===== src/rtl/wt_cache_if.sv =====
// Core-side and memory-side handshake bundle for the write-through cache controller.
// The master modport is the core/memory environment; the slave modport is the controller.
interface wt_cache_if #(
  parameter int INDEX_W  = 5,
  parameter int OFFSET_W = 2
);
  logic                         cpu_rd;
  logic                         cpu_wr;
  logic [31:0]                  cpu_addr;
  logic [31:0]                  cpu_wdata;
  logic                         hit;
  logic                         stall;
  logic                         cache_we;
  logic [INDEX_W+OFFSET_W-1:0]  cache_waddr;
  logic [31:0]                  cache_wdata;
  logic                         mem_req;
  logic                         mem_we;
  logic [31:0]                  mem_addr;
  logic [31:0]                  mem_wdata;
  logic [31:0]                  mem_rdata;
  logic                         mem_ready;

  modport master (
    output cpu_rd, cpu_wr, cpu_addr, cpu_wdata, mem_rdata, mem_ready,
    input  hit, stall, cache_we, cache_waddr, cache_wdata,
           mem_req, mem_we, mem_addr, mem_wdata
  );

  modport slave (
    input  cpu_rd, cpu_wr, cpu_addr, cpu_wdata, mem_rdata, mem_ready,
    output hit, stall, cache_we, cache_waddr, cache_wdata,
           mem_req, mem_we, mem_addr, mem_wdata
  );
endinterface


===== src/rtl/wt_cache_ctrl.sv =====
// Write-through, no-write-allocate, direct-mapped cache controller.
// Keeps tag/valid state, drives the external data array and main memory,
// and stalls the core while a refill or a memory write is in flight.
// Optional feature: define STATS_EN to add saturating hit/miss/write counters.
module wt_cache_ctrl #(
  parameter int INDEX_W  = 5,
  parameter int OFFSET_W = 2
) (
  input  logic        clk,
  input  logic        reset,
  wt_cache_if.slave   bus
`ifdef STATS_EN
  ,
  output logic [31:0] rd_hit_cnt,
  output logic [31:0] rd_miss_cnt,
  output logic [31:0] wr_cnt
`endif
);

  localparam int LINES = 1 << INDEX_W;
  localparam int TAG_W = 32 - INDEX_W - OFFSET_W - 2;
  localparam logic [OFFSET_W-1:0] LAST_BEAT = '1;

  typedef enum logic [1:0] {IDLE, REFILL, WRITE_MEM, WDONE} state_t;

  state_t                      state, state_nxt;
  logic [LINES-1:0]            valid;
  logic [TAG_W-1:0]            tag_mem [LINES];
  logic [OFFSET_W-1:0]         cnt;

  logic [OFFSET_W-1:0]         off;
  logic [INDEX_W-1:0]          idx;
  logic [TAG_W-1:0]            tag;
  logic                        unused_addr_bits;

  logic                        stall_c, cache_we_c, mem_req_c, mem_we_c;
  logic [INDEX_W+OFFSET_W-1:0] cache_waddr_c;
  logic [31:0]                 cache_wdata_c, mem_addr_c, mem_wdata_c;
  logic                        last_fill;

  assign off = bus.cpu_addr[OFFSET_W+1:2];
  assign idx = bus.cpu_addr[INDEX_W+OFFSET_W+1:OFFSET_W+2];
  assign tag = bus.cpu_addr[31:INDEX_W+OFFSET_W+2];
  // Byte-lane bits are meaningless to a word-organised cache.
  assign unused_addr_bits = ^bus.cpu_addr[1:0];

  assign bus.hit         = valid[idx] && (tag_mem[idx] == tag);
  assign bus.stall       = stall_c;
  assign bus.cache_we    = cache_we_c;
  assign bus.cache_waddr = cache_waddr_c;
  assign bus.cache_wdata = cache_wdata_c;
  assign bus.mem_req     = mem_req_c;
  assign bus.mem_we      = mem_we_c;
  assign bus.mem_addr    = mem_addr_c;
  assign bus.mem_wdata   = mem_wdata_c;

  // Next-state and all bus outputs; memory outputs stay constant within a state
  // because the core holds cpu_* stable while stalled.
  always_comb begin
    state_nxt     = state;
    stall_c       = 1'b0;
    cache_we_c    = 1'b0;
    cache_waddr_c = '0;
    cache_wdata_c = '0;
    mem_req_c     = 1'b0;
    mem_we_c      = 1'b0;
    mem_addr_c    = '0;
    mem_wdata_c   = '0;
    last_fill     = 1'b0;
    case (state)
      IDLE: begin
        if (bus.cpu_wr) begin
          stall_c   = 1'b1;
          state_nxt = WRITE_MEM;
        end else if (bus.cpu_rd && !bus.hit) begin
          stall_c   = 1'b1;
          state_nxt = REFILL;
        end
      end
      REFILL: begin
        stall_c    = 1'b1;
        mem_req_c  = 1'b1;
        mem_addr_c = {tag, idx, cnt, 2'b00};
        if (bus.mem_ready) begin
          cache_we_c    = 1'b1;
          cache_waddr_c = {idx, cnt};
          cache_wdata_c = bus.mem_rdata;
          if (cnt == LAST_BEAT) begin
            last_fill = 1'b1;
            state_nxt = IDLE;
          end
        end
      end
      WRITE_MEM: begin
        stall_c     = 1'b1;
        mem_req_c   = 1'b1;
        mem_we_c    = 1'b1;
        mem_addr_c  = {bus.cpu_addr[31:2], 2'b00};
        mem_wdata_c = bus.cpu_wdata;
        if (bus.mem_ready) begin
          if (bus.hit) begin
            cache_we_c    = 1'b1;
            cache_waddr_c = {idx, off};
            cache_wdata_c = bus.cpu_wdata;
          end
          state_nxt = WDONE;
        end
      end
      WDONE: begin
        state_nxt = IDLE;
      end
      default: state_nxt = IDLE;
    endcase
  end

  // State register.
  always_ff @(posedge clk) begin
    if (reset) state <= IDLE;
    else       state <= state_nxt;
  end

  // Beat counter and valid bits; a line becomes valid only once its last beat lands.
  always_ff @(posedge clk) begin
    if (reset) begin
      cnt   <= '0;
      valid <= '0;
    end else begin
      if (state == IDLE && state_nxt == REFILL) cnt <= '0;
      if (state == REFILL && bus.mem_ready) begin
        cnt <= cnt + 1'b1;
        if (cnt == LAST_BEAT) valid[idx] <= 1'b1;
      end
    end
  end

  // Tag array; harmless to write under reset since the valid bit stays clear.
  always_ff @(posedge clk) begin
    if (last_fill) tag_mem[idx] <= tag;
  end

`ifdef STATS_EN
  function automatic logic [31:0] sat_inc(input logic [31:0] v);
    return (v == 32'hFFFF_FFFF) ? v : v + 32'd1;
  endfunction

  logic refill_done;

  // Event counters; the hit that completes a refilled read is not a true hit.
  always_ff @(posedge clk) begin
    if (reset) begin
      rd_hit_cnt  <= '0;
      rd_miss_cnt <= '0;
      wr_cnt      <= '0;
      refill_done <= 1'b0;
    end else begin
      refill_done <= last_fill;
      if (state == IDLE && state_nxt == REFILL)    rd_miss_cnt <= sat_inc(rd_miss_cnt);
      if (state == IDLE && state_nxt == WRITE_MEM) wr_cnt      <= sat_inc(wr_cnt);
      if (state == IDLE && bus.cpu_rd && !bus.cpu_wr && bus.hit && !refill_done)
        rd_hit_cnt <= sat_inc(rd_hit_cnt);
    end
  end
`endif

endmodule


===== src/flat_wrapper.sv =====
// flat-port wrapper written by rule: the top's interface ports become plain ports
module wt_cache_ctrl_flat 
#(
  parameter int INDEX_W  = 5,
  parameter int OFFSET_W = 2
)
  (clk, reset, bus_cpu_rd, bus_cpu_wr, bus_cpu_addr, bus_cpu_wdata, bus_mem_rdata, bus_mem_ready, bus_hit, bus_stall, bus_cache_we, bus_cache_waddr, bus_cache_wdata, bus_mem_req, bus_mem_we, bus_mem_addr, bus_mem_wdata);
  wt_cache_if #(.INDEX_W(INDEX_W), .OFFSET_W(OFFSET_W)) bus_i ();
  input  logic clk;
  input  logic reset;
  input wire logic [$bits(bus_i.cpu_rd)-1:0] bus_cpu_rd;
  input wire logic [$bits(bus_i.cpu_wr)-1:0] bus_cpu_wr;
  input wire logic [$bits(bus_i.cpu_addr)-1:0] bus_cpu_addr;
  input wire logic [$bits(bus_i.cpu_wdata)-1:0] bus_cpu_wdata;
  input wire logic [$bits(bus_i.mem_rdata)-1:0] bus_mem_rdata;
  input wire logic [$bits(bus_i.mem_ready)-1:0] bus_mem_ready;
  output wire logic [$bits(bus_i.hit)-1:0] bus_hit;
  output wire logic [$bits(bus_i.stall)-1:0] bus_stall;
  output wire logic [$bits(bus_i.cache_we)-1:0] bus_cache_we;
  output wire logic [$bits(bus_i.cache_waddr)-1:0] bus_cache_waddr;
  output wire logic [$bits(bus_i.cache_wdata)-1:0] bus_cache_wdata;
  output wire logic [$bits(bus_i.mem_req)-1:0] bus_mem_req;
  output wire logic [$bits(bus_i.mem_we)-1:0] bus_mem_we;
  output wire logic [$bits(bus_i.mem_addr)-1:0] bus_mem_addr;
  output wire logic [$bits(bus_i.mem_wdata)-1:0] bus_mem_wdata;
  assign bus_i.cpu_rd = bus_cpu_rd;
  assign bus_i.cpu_wr = bus_cpu_wr;
  assign bus_i.cpu_addr = bus_cpu_addr;
  assign bus_i.cpu_wdata = bus_cpu_wdata;
  assign bus_i.mem_rdata = bus_mem_rdata;
  assign bus_i.mem_ready = bus_mem_ready;
  assign bus_hit = bus_i.hit;
  assign bus_stall = bus_i.stall;
  assign bus_cache_we = bus_i.cache_we;
  assign bus_cache_waddr = bus_i.cache_waddr;
  assign bus_cache_wdata = bus_i.cache_wdata;
  assign bus_mem_req = bus_i.mem_req;
  assign bus_mem_we = bus_i.mem_we;
  assign bus_mem_addr = bus_i.mem_addr;
  assign bus_mem_wdata = bus_i.mem_wdata;
  wt_cache_ctrl #(.INDEX_W(INDEX_W), .OFFSET_W(OFFSET_W)) u_core (.clk(clk), .reset(reset), .bus(bus_i));
endmodule

===== config.mk =====
export PLATFORM = asap7
export DESIGN_NAME = wt_cache_ctrl_flat
export DESIGN_NICKNAME = d
export VERILOG_FILES = /design/src/rtl/wt_cache_if.sv /design/src/rtl/wt_cache_ctrl.sv /design/src/flat_wrapper.sv
export SDC_FILE = /design/constraint.sdc
export NUM_CORES = 1
export LEC_CHECK = 0
export ABC_AREA = 1
export BUFFER_PORTS_ARGS = -buffer_cell BUFx2_ASAP7_75t_R
export CAP_MARGIN = 20
export CORE_ASPECT_RATIO = 0.5
export CORE_MARGIN = 2
export CORE_UTILIZATION = 60
export CORNER = TC
export CTS_CLUSTER_DIAMETER = 20
export DETAILED_ROUTE_END_ITERATION = 7
export PLACE_DENSITY = 0.9
export SLEW_MARGIN = 20
export SYNTH_ARGS = -nofsm -noshare
export SYNTH_HDL_FRONTEND = slang
export SYNTH_SLANG_ARGS = --single-unit

===== constraint.sdc =====
# times in ps, capacitances in fF
create_clock -name clk -period 550 [get_ports clk]
set_clock_uncertainty 5 [all_clocks]
set_input_delay 55 -clock clk [delete_from_list [all_inputs] [get_ports clk]]
set_output_delay 55 -clock clk [all_outputs]
set_load 0.5 [all_outputs]

Word-level counts from Yosys, hierarchy flattened
Memories as Yosys holds them, arrays and structs flattened.
Cells that the tools add are included.
Word-level totals
  flip-flop bits (word level): 36
  latch bits: 0
  memory bits (writable): 736
  bits in read-only memories: 0
  output and inout bits: 108
  logic and storage cells: 60
  memories kept: 1
Memory list
  u_core.tag_mem: depth 32, bits a word 23, read ports 1, clocked after memory_dff 0, write ports 1, RTL line wt_cache_ctrl.sv:28  | logic [TAG_W-1:0] tag_mem [LINES];
Operators by class
  add/sub/neg operators: 1
  multiply operators: 0
  div/mod/pow operators: 0
  $lt $le $gt $ge: 2
  equality and inequality tests: 6
  shift operators: 0
  mux-type cells: 36
  bitwise operators: 1
  reductions and logical operators: 10
Operators with widths (count)
  two-way mux 32 bit: 4
  case mux 32 bit (2 select lines): 2
  bitwise OR 32 bit: 1
  == test 23 bit: 1
  two-way mux 7 bit: 3
  two-way mux 1 bit: 14
  two-way mux 2 bit: 7
  case mux 7 bit (2 select lines): 1
  case mux 2 bit (4 select lines): 1
  == test 2 bit (second input constant): 3
  less-than comparator 5 x 6 -> 1 bit (second input constant): 1
  binary-select mux 1 bit (select 5 bit): 1
  demux 1 bit (select 5 bit): 1
  greater-or-equal comparator 5 x 1 -> 1 bit (second input constant): 1
  logical AND 1 bit: 5
  == test 2 x 1 -> 1 bit (second input constant): 2
  case mux 1 bit (2 select lines): 2
  adder 2 x 1 -> 2 bit (second input constant): 1
  zero test 2 bit: 1
  AND reduction 2 bit: 1
  nonzero test 2 bit: 1
  OR reduction 2 bit: 1
  zero test 1 bit: 1

Longest topological paths before layout
Gate-level depths: netlist of the first run.
  depth in word-level cells: 12
  depth in mapped cells: 20

Worst setup path before layout of the first run
No wires, ideal clock.
  path kind: input port to output port
  from: input bus_cpu_addr[8]
  to: output bus_cache_waddr[0]
  arrival: 396.5 ps
  required time: 490.0 ps
  setup slack: 93.5 ps
  stages: 17
  cell sequence: BUFx3 INVx2 AND3x1 BUFx6f BUFx3 OAI21x1 NAND2x1 NOR2x1 AOI21x1 NOR2x1 NAND2x1 NOR2x1 NAND2x1 NOR2x1 AND3x4 BUFx6f AO22x2
Between the ends
  word-level cells in the longest chain between the ends: 6
RTL lines
  start, declared: RTL line flat_wrapper.sv:13  | input wire logic [$bits(bus_i.cpu_addr)-1:0] bus_cpu_addr;
  memory read (32 x 23 bit) or binary-select mux 1 bit (select 5 bit) (tied branches)
  == test 23 bit or two-way mux 1 bit (tied branches): RTL line wt_cache_ctrl.sv:47  | assign bus.hit = valid[idx] && (tag_mem[idx] == tag);
  logical AND 1 bit *: RTL line wt_cache_ctrl.sv:47
  two-way mux 7 bit *: RTL line wt_cache_ctrl.sv:101  | if (bus.hit) begin
  two-way mux 7 bit *: RTL line wt_cache_ctrl.sv:100  | if (bus.mem_ready) begin
  case mux 7 bit (2 select lines) *: RTL line wt_cache_ctrl.sv:70  | case (state)
  end, declared: RTL line flat_wrapper.sv:20  | output wire logic [$bits(bus_i.cache_waddr)-1:0] bus_cache_waddr;
Every way passes the cells marked *; elsewhere a longest branch is shown, timed or not. The select of a mux whose other input is x is not followed.

Worst setup path after layout of the first run
  from: input bus_cpu_addr[4]
  to: output bus_cache_waddr[2]
Between the ends
  word-level cells in the longest chain between the ends: 6
RTL lines (RTL line)
  memory read (32 x 23 bit) or binary-select mux 1 bit (select 5 bit) (tied branches)
  == test 23 bit or two-way mux 1 bit (tied branches): wt_cache_ctrl.sv:47
  logical AND 1 bit: wt_cache_ctrl.sv:47
  two-way mux 7 bit: wt_cache_ctrl.sv:101
  two-way mux 7 bit: wt_cache_ctrl.sv:100
  case mux 7 bit (2 select lines) *: wt_cache_ctrl.sv:70
Marks and branches as above.

==> results of run 1 <==
==> registers in the layout, indices dropped and copies added (netlist names) <==
name,cells
u_core.cnt,2
u_core.valid,32
u_core.tag_mem,736
u_core.state,2
==> timing repair <==
item | 4_1_cts | 5_1_grt
setup buffers | 2 | 4
hold endpoints to repair | 3 | 0
pin swaps | 2 | 2
resized for setup | 13 | 2
hold buffers | 3 | 0
setup endpoints to repair | 40 | 42
gates cloned | 3 | 1
==> worst paths after layout <==
path	endpoint	cells past startpoint
worst min register to register	u_core.tag_mem[28][20]	2
worst max register to register	u_core.tag_mem[12][11]	8
worst max-delay path	bus_cache_waddr[2]	17
worst min-delay path	u_core.cnt[1]	4
==> cells in the mapped netlist, types with 11 or more instances <==
cell	count
AO22x2	30
BUFx3	58
AND2x2	28
AND3x1	79
BUFx2	313
AOI22x1	67
BUFx5	11
OR2x2	128
AOI21x1	268
DFFHQNx1	772
INVx1	476
NOR2x1	1195
OAI21x1	271
BUFx6f	20
AO21x1	741
OA21x2	39
NAND3x1	33
NAND2x1	371
==> metal layers <==
metal	vias up	global-route usage
M7	-	0
M4	304	0.0438
M2	22486	0.307
M1	15900	-
M3	3609	0.258
M6	0	0
M5	8	0.0214
==> final cells by class <==
type | instances | area share
inverter | 486 | 0.0342
sequential | 772 | 0.355
clock buffer | 56 | 0.0312
tie | 2 | 0.000138
clock inverter | 12 | 0.00241
tap | 203 | 0.00932
timing repair buffer | 474 | 0.0711
multi-input combinational | 3294 | 0.497
==> kinds of logic after synthesis <==
kind of cell,after synthesis,synth area share
simple gates,1856,0.279
flops,772,0.378
other cells,1,0.0000735
buf+inv,902,0.0926
xor+xnor,4,0.00108
compound gates,1431,0.249
==> worst register-to-register path: stages (launching register included) <==
cell and delay (ps):
DFFHQNx1 71, AND3x1 38, NAND2x1 17, NOR2x1 16
BUFx6f 27, AND3x1 117, BUFx6f 56, NOR2x1 45
AO21x1 26
==> through the flow <==
stage,setup TNS (ps),area (um^2),cells,total power [mW],utilization
detailed placement,-529,611,5216,2.15,0.629
floorplan,0,595,4967,2.05,-
finish,-1034,635,5299,3.51,0.653
global route,-1240,635,5299,3.56,0.653
global placement,-445,611,5216,2.15,0.629
CTS,-13.7,634,5292,3.50,0.652
==> power by group through the flow <==
stage	clock network, mW	logic, mW	registers, mW
5_1_grt	1.44	0.466	1.65
6_report	1.41	0.450	1.65
2_1_floorplan	0	0.339	1.71
3_5_place_dp	0	0.440	1.72
3_3_place_gp	0	0.434	1.72
4_1_cts	1.40	0.444	1.66
==> impl_metrics.toml, run 1 <==
[die]
start_util = 0.612
row_count = 81
die_h_um = 26.3
die_w_um = 48.5
io_pins = 209
design.core.area_um2 = 972
die_area_um2 = 1280

[layout]
regArea_um2 = 225
n_fill_cell = 4154
area_growth_pct = 6.67
drive_above_1_share = 0.156
final_common_cell = "NOR2x1"
finalNetCount = 5168
multi_input_comb_area_um2 = 315
antenna_cells = 0
layout_common_cells = "1192 x NOR2x1, 772 x DFFHQNx1, 741 x AO21x1, 476 x INVx1, 370 x NAND2x1"

[worst_setup_path]
setup.worst_path.end_class = "primary output"
cp_max_fo = 59
slowest_stage = "OR2x2"
crit_path_max_incr_delay_ps = 53
start_kind = "input pin"
crit_buf_inv = 4
crit_family = "simple AND/OR/NAND/NOR gates"
required_ps = 490
critPathLaunch = "bus_cpu_addr[4]"
cp_cell_sequence = "BUFx8 > BUFx12f > OR2x2 > AOI21x1 > OAI21x1 > NAND2x1 > INVx1 > NAND2x1 > NOR2x1 > OA22x2 > NAND2x1 > NOR2x1 > NAND2x1 > NOR3x2 > NAND3x2 > AOI21x1 > BUFx3"
r2r_setup_slack_ps = 127
r2r_start = "u_core.state[1]"
worstSetupPathType = "input pin to primary output"
crit_arrival_ps = 524
crit_top_cell = "NAND2x1"

[outcome]
violations = "setup timing"
status = "finished with violations"

[place]
port_buffers = 204
gp_congestion = 0.650
hpwl_um = 9740
pre_cts_slack_ps = -21.2

[sta]
setup_viol = 41
final_max_slew_viol_count = 0
timing.fmax_ghz = 1.71
finalCritPeriodShare = 1.06
finalWorstSetupSlack_ps = -34.2
rsz0062_at_grt = "true"
hold_viol_final = 0
holdWs_ps = 10.2
min_period_ps = 584
max_slew.worst_pin.slew_ps = 193
relSlewSlack = 0.396

[detailed_routing]
vias = 42307
viasPerCell = 7.98
m4_length_um = 2700
dr.pass1.iters = 6
drc = 0
wire_per_inst_um = 2.69
drtAntennaViolNets = 0
wl_m3_um = 6610
drt-m2-wl_um = 4570
wl_um = 14200
highest_layer = "M6"
drt-initial-drc-count = 854

[power]
power_frac_comb = 0.128
p_seq_frac = 0.471
netSwitchingFraction = 0.249
p_int_mw = 2.64
power_switching_mw = 0.873
ir_drop_v = 0.00388
clock_power_share = 0.401
power.density_nw_per_um2 = 5530
p_leak_nw = 577

[synth]
avgSynthCellArea_um2 = 0.120
synth_top_area_cell = "DFFHQNx1"
synth-seq-cells = 772
ys_seq_area_frac = 0.378
synth_top_area_share = 0.378
synthArstFlopShare = 0
synth.distinct_cells = 35
syn_area_um2 = 595
synth.area.top_cells = "DFFHQNx1 38%, NOR2x1 18%, AO21x1 11%"
ys.flop_type = "DFFHQNx1"
yosysWarnings = 1
synthCells = 4966

[flow_run]
maxCapViolations = 0

[clock_network]
clock-sinks = 772
cts_made_buffers = 37
htreeDepth = 2
cts_tree = "built"
root_buffer = "BUFx16f"
worstSkewPairLatency_ps = 90
clkSlewWorstSetupHoldPaths_ps = 17
clockBufferDepth = 3

[global_route]
grt_use_total = 0.129
grt_pass1_vias = 38050
grt_max_degree = 60
grt_overflow = 0
grt_pass1_wl_um = 21200

[hold_path]
min_from = "reset"
hold_class = "input pin to register"
Power figures use the tool's default switching activity.
==> run 2: changes to the inputs <==
Settings changed: CORE_UTILIZATION 60 to 43, PLACE_DENSITY 0.9 to 0.71.
==> run 2 against run 1 <==
Cell count is 2.7% higher. The flow still finishes with violations (setup timing). Count of clock-buffer cells in the layout is 7 higher. Sequential share of layout area is 0.71 points lower. Worst hold slack better by 8.2 ps. Wire length is 4.9% higher. Design area is 2.0% higher. Power is 1.1% higher. Worst setup slack better by 25 ps. Die area is 35% higher. Core utilization is 18 points lower. Critical path type unchanged. Sequential power hardly changed.
==> impl_metrics.toml, run 2 (synthesis gave the netlist of run 1 again) <==
[hold_path]
hold_class = "input pin to register"

[die]
die_w_um = 56.6
die_h_um = 30.3
design.core.area_um2 = 1360
io_pins = 209
row_count = 96
die_area_um2 = 1720
start_util = 0.437

[detailed_routing]
dr.pass1.iters = 4
wire_per_inst_um = 2.74
drt-initial-drc-count = 727
m4_length_um = 1810
wl_um = 14900
drc = 0
vias = 41981
wl_m3_um = 7230
highest_layer = "M6"
drtAntennaViolNets = 0
drt-m2-wl_um = 5610
viasPerCell = 7.71

[layout]
area_growth_pct = 8.85
reg_top3 = "u_core.tag_mem (736), u_core.valid (32)"
fin_cells = 5442
layout_common_cells = "1185 x NOR2x1, 772 x DFFHQNx1, 741 x AO21x1, 475 x INVx1, 366 x NAND2x1"
finalNetCount = 5225
multi_input_comb_area_um2 = 317
n_fill_cell = 6462
regMostFlops = "u_core.tag_mem"
final_common_cell = "NOR2x1"
drive_above_1_share = 0.169
antenna_cells = 0
largest_reg_flops = 736
regArea_um2 = 225

[power]
power_mw = 3.55
p_seq_frac = 0.467
p_leak_nw = 594
power_switching_mw = 0.875
power_frac_comb = 0.132
ir_drop_v = 0.00283
power.density_nw_per_um2 = 5480
clock_power_share = 0.401
netSwitchingFraction = 0.246
p_int_mw = 2.67

[worst_setup_path]
worstSetupPathType = "input pin to primary output"
crit_end = "bus_cache_wdata[19]"
reg2reg_to = "u_core.tag_mem[14][17]"
required_ps = 490
cp_max_fo = 9
start_kind = "input pin"
setup.worst_path.end_class = "primary output"
r2r_start = "u_core.state[1]"
crit_arrival_ps = 499
reg2reg_depth = 8
r2r_setup_slack_ps = 86
critPathLaunch = "bus_cpu_addr[4]"

[clock_network]
clkSlewWorstSetupHoldPaths_ps = 18
clockBufferDepth = 3
cts_tree = "built"
clock-sinks = 772
root_buffer = "BUFx16f"
cts_made_buffers = 40
htreeDepth = 2
worstSkewPairLatency_ps = 89

[sta]
finalWorstSetupSlack_ps = -8.85
finalCritPeriodShare = 1.02
hold_viol_final = 0
max_slew.worst_pin.slew_ps = 192
rsz0062_at_grt = "true"
setup_viol = 33
relSlewSlack = 0.399
final.setup.tns_ps = -132
min_period_ps = 559
holdWs_ps = 18.3
final_max_slew_viol_count = 0
timing.fmax_ghz = 1.79

[global_route]
grt_pass1_vias = 36966
grt_max_degree = 44
grt_overflow = 0
grt_pass1_wl_um = 21700
grt_use_total = 0.100

[place]
gp_congestion = 0.582
place_inst = 5331
port_buffers = 204
hpwl_um = 10300

[flow_run]
maxCapViolations = 0

[outcome]
status = "finished with violations"
violations = "setup timing"
==> run 2: power groups by stage <==
| stage | Sequential (mW) | Clock, mW | Combinational, mW |
|---|---|---|---|
| after floorplan | 1.71 | 0 | 0.339 |
| after global placement | 1.72 | 0 | 0.444 |
| after detailed placement | 1.72 | 0 | 0.447 |
| after CTS | 1.66 | 1.42 | 0.460 |
| after global routing | 1.65 | 1.47 | 0.490 |
| final | 1.66 | 1.42 | 0.470 |
==> run 2: final cells by class <==
type	count	area share
flip-flops and latches	772	0.348
tie cells	2	0.000135
inverters	486	0.0334
repair buffers	525	0.0839
multi-input cells	3297	0.489
clock buffers	63	0.0318
clock inverters	7	0.00133
well taps	290	0.0131
==> run 2: metal layers <==
metal / track usage / vias to the layer above
M7: 0 / -
M2: 0.244 / 23025
M4: 0.0218 / 280
M3: 0.208 / 2653
M1: - / 16021
M6: 0 / 0
M5: 0.0129 / 2
==> run 2: worst min-delay path by stage <==
stage,cells after the start,startpoint,slack (ps),end
floorplan,1,reset,45,u_core.cnt[0]
global placement,2,u_core.tag_mem[16][4],66,u_core.tag_mem[16][4]
detailed placement,2,u_core.tag_mem[24][9],66,u_core.tag_mem[24][9]
CTS,2,bus_cpu_addr[21],3,u_core.tag_mem[21][12]
global route,2,bus_cpu_addr[31],14,u_core.tag_mem[10][22]
finish,2,bus_cpu_addr[21],18,u_core.tag_mem[21][12]
==> run 2: repair_timing <==
item | CTS | global route
setup endpoints to repair | 40 | 41
endpoints found under the hold margin | 10 | 0
cloned | 11 | 5
hold buffers | 5 | 0
pin swaps | 6 | 44
setup buffers | 3 | 15
resized for setup | 43 | 45
==> run 2: through the flow <==
| step | instance area (um^2) | util | setup WS, ps |
|---|---|---|---|
| 6_report | 648 | 0.476 | -8.85 |
| 5_1_grt | 648 | 0.476 | -22.0 |
| 4_1_cts | 643 | 0.472 | -0.313 |
| 3_5_place_dp | 617 | 0.453 | -14.7 |
| 3_3_place_gp | 617 | 0.453 | -10.9 |
| 2_1_floorplan | 595 | - | 93.5 |
==> run 2: critical path: stages <==
cell and delay [ps]:
BUFx12f 14, BUFx3 24, BUFx12f 19, BUFx6f 34, OR2x2 27, AOI21x1 13
OAI21x1 15, NAND2x1 15, NOR2x1 22, INVx1 20, OAI21x1 13, NAND2x1 21
NAND2x1 13, NOR2x1 14, NAND2x1 14, NOR2x2 30, AND3x2 55, AO22x2 25
BUFx2 19
